$ cat config.mk
export PLATFORM = asap7
export DESIGN_NAME = meu_fourbits_adder
export DESIGN_NICKNAME = d
export VERILOG_FILES = /design/src/rtl/meu_fourbits_adder.sv
export SDC_FILE = /design/constraint.sdc
export NUM_CORES = 1
export LEC_CHECK = 0
export ABC_CLOCK_PERIOD_IN_PS = 360
export BUFFER_PORTS_ARGS = -buffer_cell BUFx4_ASAP7_75t_R
export CORE_AREA = 1 1 5.1 5.3
export CORNER = WC
export CTS_CLUSTER_SIZE = 14
export DETAILED_ROUTE_END_ITERATION = 10
export DIE_AREA = 0 0 6.1 6.3
export SYNTH_ARGS = -nofsm -noshare
export SYNTH_HDL_FRONTEND = slang
export SYNTH_SLANG_ARGS = --single-unit
$ cat constraint.sdc
# times in ps, capacitances in fF
create_clock -name clk_i -period 360 [get_ports clk_i]
set_input_delay 54 -clock clk_i [delete_from_list [all_inputs] [get_ports clk_i]]
set_output_delay 54 -clock clk_i [all_outputs]
set_load 5 [all_outputs]
$ cat src/rtl/meu_fourbits_adder.sv
// 4-bit ripple-carry adder with carry-in, carry-out and signed overflow.
// The result is registered: one result per valid input, one clock of latency.
module meu_fourbits_adder (
  input  logic       clk_i,
  input  logic       rst_n_i,
  input  logic [3:0] a_i,
  input  logic [3:0] b_i,
  input  logic       carry_i,
  input  logic       valid_i,
  output logic [3:0] sum_o,
  output logic       carry_o,
  output logic       overflow_o,
  output logic       valid_o
);

  logic [4:0] c;
  logic [3:0] s;

  // NOTE: every always_comb output gets a default first so no path can infer a latch.
  always_comb begin
    c    = '0;
    s    = '0;
    c[0] = carry_i;
    for (int k = 0; k < 4; k++) begin
      s[k]   = a_i[k] ^ b_i[k] ^ c[k];
      c[k+1] = (a_i[k] & b_i[k]) | (c[k] & (a_i[k] ^ b_i[k]));
    end
  end

  // NOTE: sequential state uses non-blocking assignments so all flops update together.
  always_ff @(posedge clk_i or negedge rst_n_i) begin
    if (!rst_n_i) begin
      sum_o      <= '0;
      carry_o    <= 1'b0;
      overflow_o <= 1'b0;
      valid_o    <= 1'b0;
    end else begin
      valid_o <= valid_i;
      if (valid_i) begin
        sum_o      <= s;
        carry_o    <= c[4];
        overflow_o <= c[3] ^ c[4];
      end
    end
  end

endmodule

# Yosys cells after proc, flatten, opt, wreduce, memory -nomap -nowiden
# Index checks and enable logic that the tools add are counted.
[totals]
inputBits = 12
output_inout_bits = 7
word_cells = 25
regBits = 7
[op_classes]
n_bitwise = 21
[ops]
columns = ["cell", "n"]
rows = [
  ["$xor 1x1->1", 9],
  ["$and 1x1->1", 8],
  ["$or 1x1->1", 4],
]

# Longest topological paths before layout
[depth]
word_depth = 10
depth_mapped = 7
ltp_nobuf = 7

# Least setup slack after synthesis
# No wires, ideal clock.
[synth_path]
kind = "input port to flip-flop"
from = "input port b_i[0]"
to = "register sum_o[3]"
t_required_ps = 325.2
setup_time_ps = 34.8
slack_ps = 11.2
cell_stages = 7
path_buffers = 0
arrival_time_ps = 314.0
cell_sequence = "FAx1 INVx1 FAx1 FAx1 INVx2 FAx1 AO21x1"
[synth_via]
elab_chain_cells = 8
elab_cells_between_ends = 9
cone_classes = "9 x bitwise"
[synth_rtl]
columns = ["element", "line", "source"]
rows = [
  ["from (decl)", "7", "input logic [3:0] b_i,"],
  ["$xor 1x1->1", "26", "c[k+1] = (a_i[k] & b_i[k]) | (c[k] & (a_i[k] ^ b_i[k]));"],
  ["$and 1x1->1", "26", ""],
  ["$or 1x1->1 (*)", "26", ""],
  ["$and 1x1->1 (*)", "26", ""],
  ["$or 1x1->1 (*)", "26", ""],
  ["$and 1x1->1 (*)", "26", ""],
  ["$or 1x1->1 (*)", "26", ""],
  ["$xor 1x1->1 (*)", "25", "s[k] = a_i[k] ^ b_i[k] ^ c[k];"],
  ["via s[3]", "17", "logic [3:0] s;"],
  ["to (signal assigned)", "40", "sum_o <= s;"],
  ["to (decl)", "10", "output logic [3:0] sum_o,"],
]
# Mark *: on every way through the listed nets, which the timed path passes. The rest lies on a longest branch.
# A chain may end at the register's enable or synchronous reset.

# Final worst setup path
# Same ends and word-level chain as after synthesis.

==> results_dict.tcl <==
set metrics [dict create \
    dp_cells 95 \
    arrival_ps 364 \
    ir_drop_mv 1.57 \
    layout.cells.non_filler 100 \
    cap_violations 0 \
    rows 15 \
    drc_errors 0 \
    h-tree-depth 1 \
    post_cts_resized 0 \
    synth_area_um2 5.60 \
    wl_um 91 \
    synth.area.top_cells "DFFASRHQNx1, FAx1, INVx1" \
    leakage_nw 77.5 \
    synthXorXnorAreaFrac 0 \
    synth_cell_type_count 12 \
    status "complete, no violations" \
    slew_violations 0 \
    drive_above_1_share 0.443 \
    holdWs_ps 21.2 \
    start_kind "primary input" \
    final-hold-violation-count 0 \
    ys_top_cells_by_count "INVx1, DFFASRHQNx1, FAx1" \
    tightest_slew_ps 83.4 \
    detail_route.wl_per_cell_um 0.910 \
    place.gp.congestion 0.486 \
    cts_tree "built" \
    slew_headroom 0.739 \
    synth-seq-cells 7 \
    required_ps 382 \
    synth_compound_area_frac 0.0859 \
    port_buffers 18 \
    power.density_nw_per_um2 6400 \
    grt_pass1_wl_um 162 \
    cts.sinks 7 \
    synth_simple_gate_area_frac 0.148 \
    diodes 0 \
    grt_max_degree 15 \
    synth_top_area_share 0.474 \
    post-dp-hpwl_um 81.6 \
    firstDrtPassIters 2 \
    yosysMostFrequentCell "INVx1" \
    end_kind "flop" \
    critical_path_class "primary input to flop" \
    clock_path_buffers 2 \
    synth_warnings 1 \
    netlist.top_cell.by_area "DFFASRHQNx1" \
    path_max_fanout 2 \
    dieHeight_um 6.30 \
    period_share 0.948 \
    ys_seq_area_frac 0.474 \
    async_reset_ff_frac 1.00 \
    num_vias 399 \
    hp-class "primary input to async pin" \
    grt_pass1_vias 442 \
    finalSetupTns_ps 0 \
    core-area_um2 16.4 \
    synth_top_flop_cell "DFFASRHQNx1" \
    synthCells 41 \
    cts_root_buf "BUFx2" \
    synthAdderAreaFrac 0.146 \
    synth_comb_area_leader "simple AND/OR/NAND/NOR gates" \
    io_pins 19 \
    grt_use_total 0.0353 \
    max_freq_mhz 2930 \
    cts_buffers 3 \
    finalPower_mw 0.0569 \
    fin_nets 87 \
    setup_viol 0 \
    multi_input_area_um2 2.13 \
    die_area_um2 38.4 \
    fin_crit_ps 341 \
    grt.overflow.total 0 \
    initial_core_util 0.341 \
    synth_area_per_cell_um2 0.137 \
    layout_setup_ws_ps 18.5 \
    die_w_um 6.10 \
    skew_ps 0 \
    insertion_delay_ps 53 \
    drtIter0Drc 4 \
    syn_to_final_growth_pct 58.8 \
    rsz0062_at_grt "false" \
    ant_nets 0 \
    via_per_inst 3.99 \
    dp_slack_ps -43.3 \
    fillerInstances 99 \
    path_clk_slew_ps 23 \
    seqCellArea_um2 2.65 \
]
## final timing paths
check	start	endpoint	slack, ps	cells past startpoint
worst max-delay path	b_i[0]	sum_o[3]	19	8
worst min register to register	sum_o[2]	sum_o[2]	105	2
worst min-delay path	rst_n_i	sum_o[1]	21	2
max in group asynchronous	rst_n_i	carry_o	323	2
min in group clk_i	valid_i	valid_o	28	1
worst max register to register	sum_o[3]	sum_o[3]	185	2
## layer usage
metal	global-route usage	vias up	wire, um
M1	-	159	-
M2	0.0655	201	28
M3	0.0537	24	39
M4	0.0138	15	9
M5	0.0457	0	13
M6	0	0	0
M7	0	-	0
## logic make-up (layout without fill, tap and decap cells)
| group | after synthesis | in the layout |
|---|---|---|
| buffers and inverters | 15 | 38 |
| AND/OR/NAND/NOR | 9 | 9 |
| flip-flops | 7 | 7 |
| AO/OA/AOI/OAI | 5 | 5 |
| adder cells (fa/ha/maj) | 4 | 4 |
| other | 1 | 7 |
## cells in the final DEF (no fill, tap or decap)
cell	Yosys	layout
INVx2	3	3
AO21x1	2	2
TIEHIx1	1	7
BUFx4	0	18
OA21x2	3	3
NAND2x1	3	3
NOR2x1	3	3
AND4x1	2	2
INVx1	11	11
FAx1	4	4
BUFx2	0	6
DFFASRHQNx1	7	7
OR3x2	1	1
## state kept, by name (all words and copies together), names as in the netlist
name,cells
valid_o,1
sum_o,4
carry_o,1
overflow_o,1
## worst max-delay path, cell delays in order
cell and delay, ps:
BUFx4 36, FAx1 33, INVx1 26, FAx1 44
FAx1 51, INVx2 26, FAx1 56, AO21x1 36
## layout make-up
type,count,area share
Sequential cell,7,0.298
Multi-Input combinational cell,18,0.239
Timing Repair Buffer,20,0.223
Tap cell,30,0.0984
Inverter,14,0.0738
Tie cell,7,0.0344
Clock buffer,4,0.0328
## what timing repair did
action / 4_1_cts / 5_1_grt
hold endpoints to repair: 7 / 0
hold buffers: 1 / 0
setup buffers: 0 / 0
## report_power, final
group / internal (mW) / switching, mW
logic: 0.0108 / 0.0116
clock network: 0.00868 / 0.00624
registers: 0.0183 / 0.00121
total: 0.0378 / 0.0190
## metrics by stage
stage	cell area, um^2	utilization
2_1_floorplan	5.86	-
6_report	8.89	0.542
4_1_cts	8.89	0.542
3_5_place_dp	8.53	0.520
5_1_grt	8.89	0.542
3_3_place_gp	8.53	0.520
(Power assumes the default switching activity.)
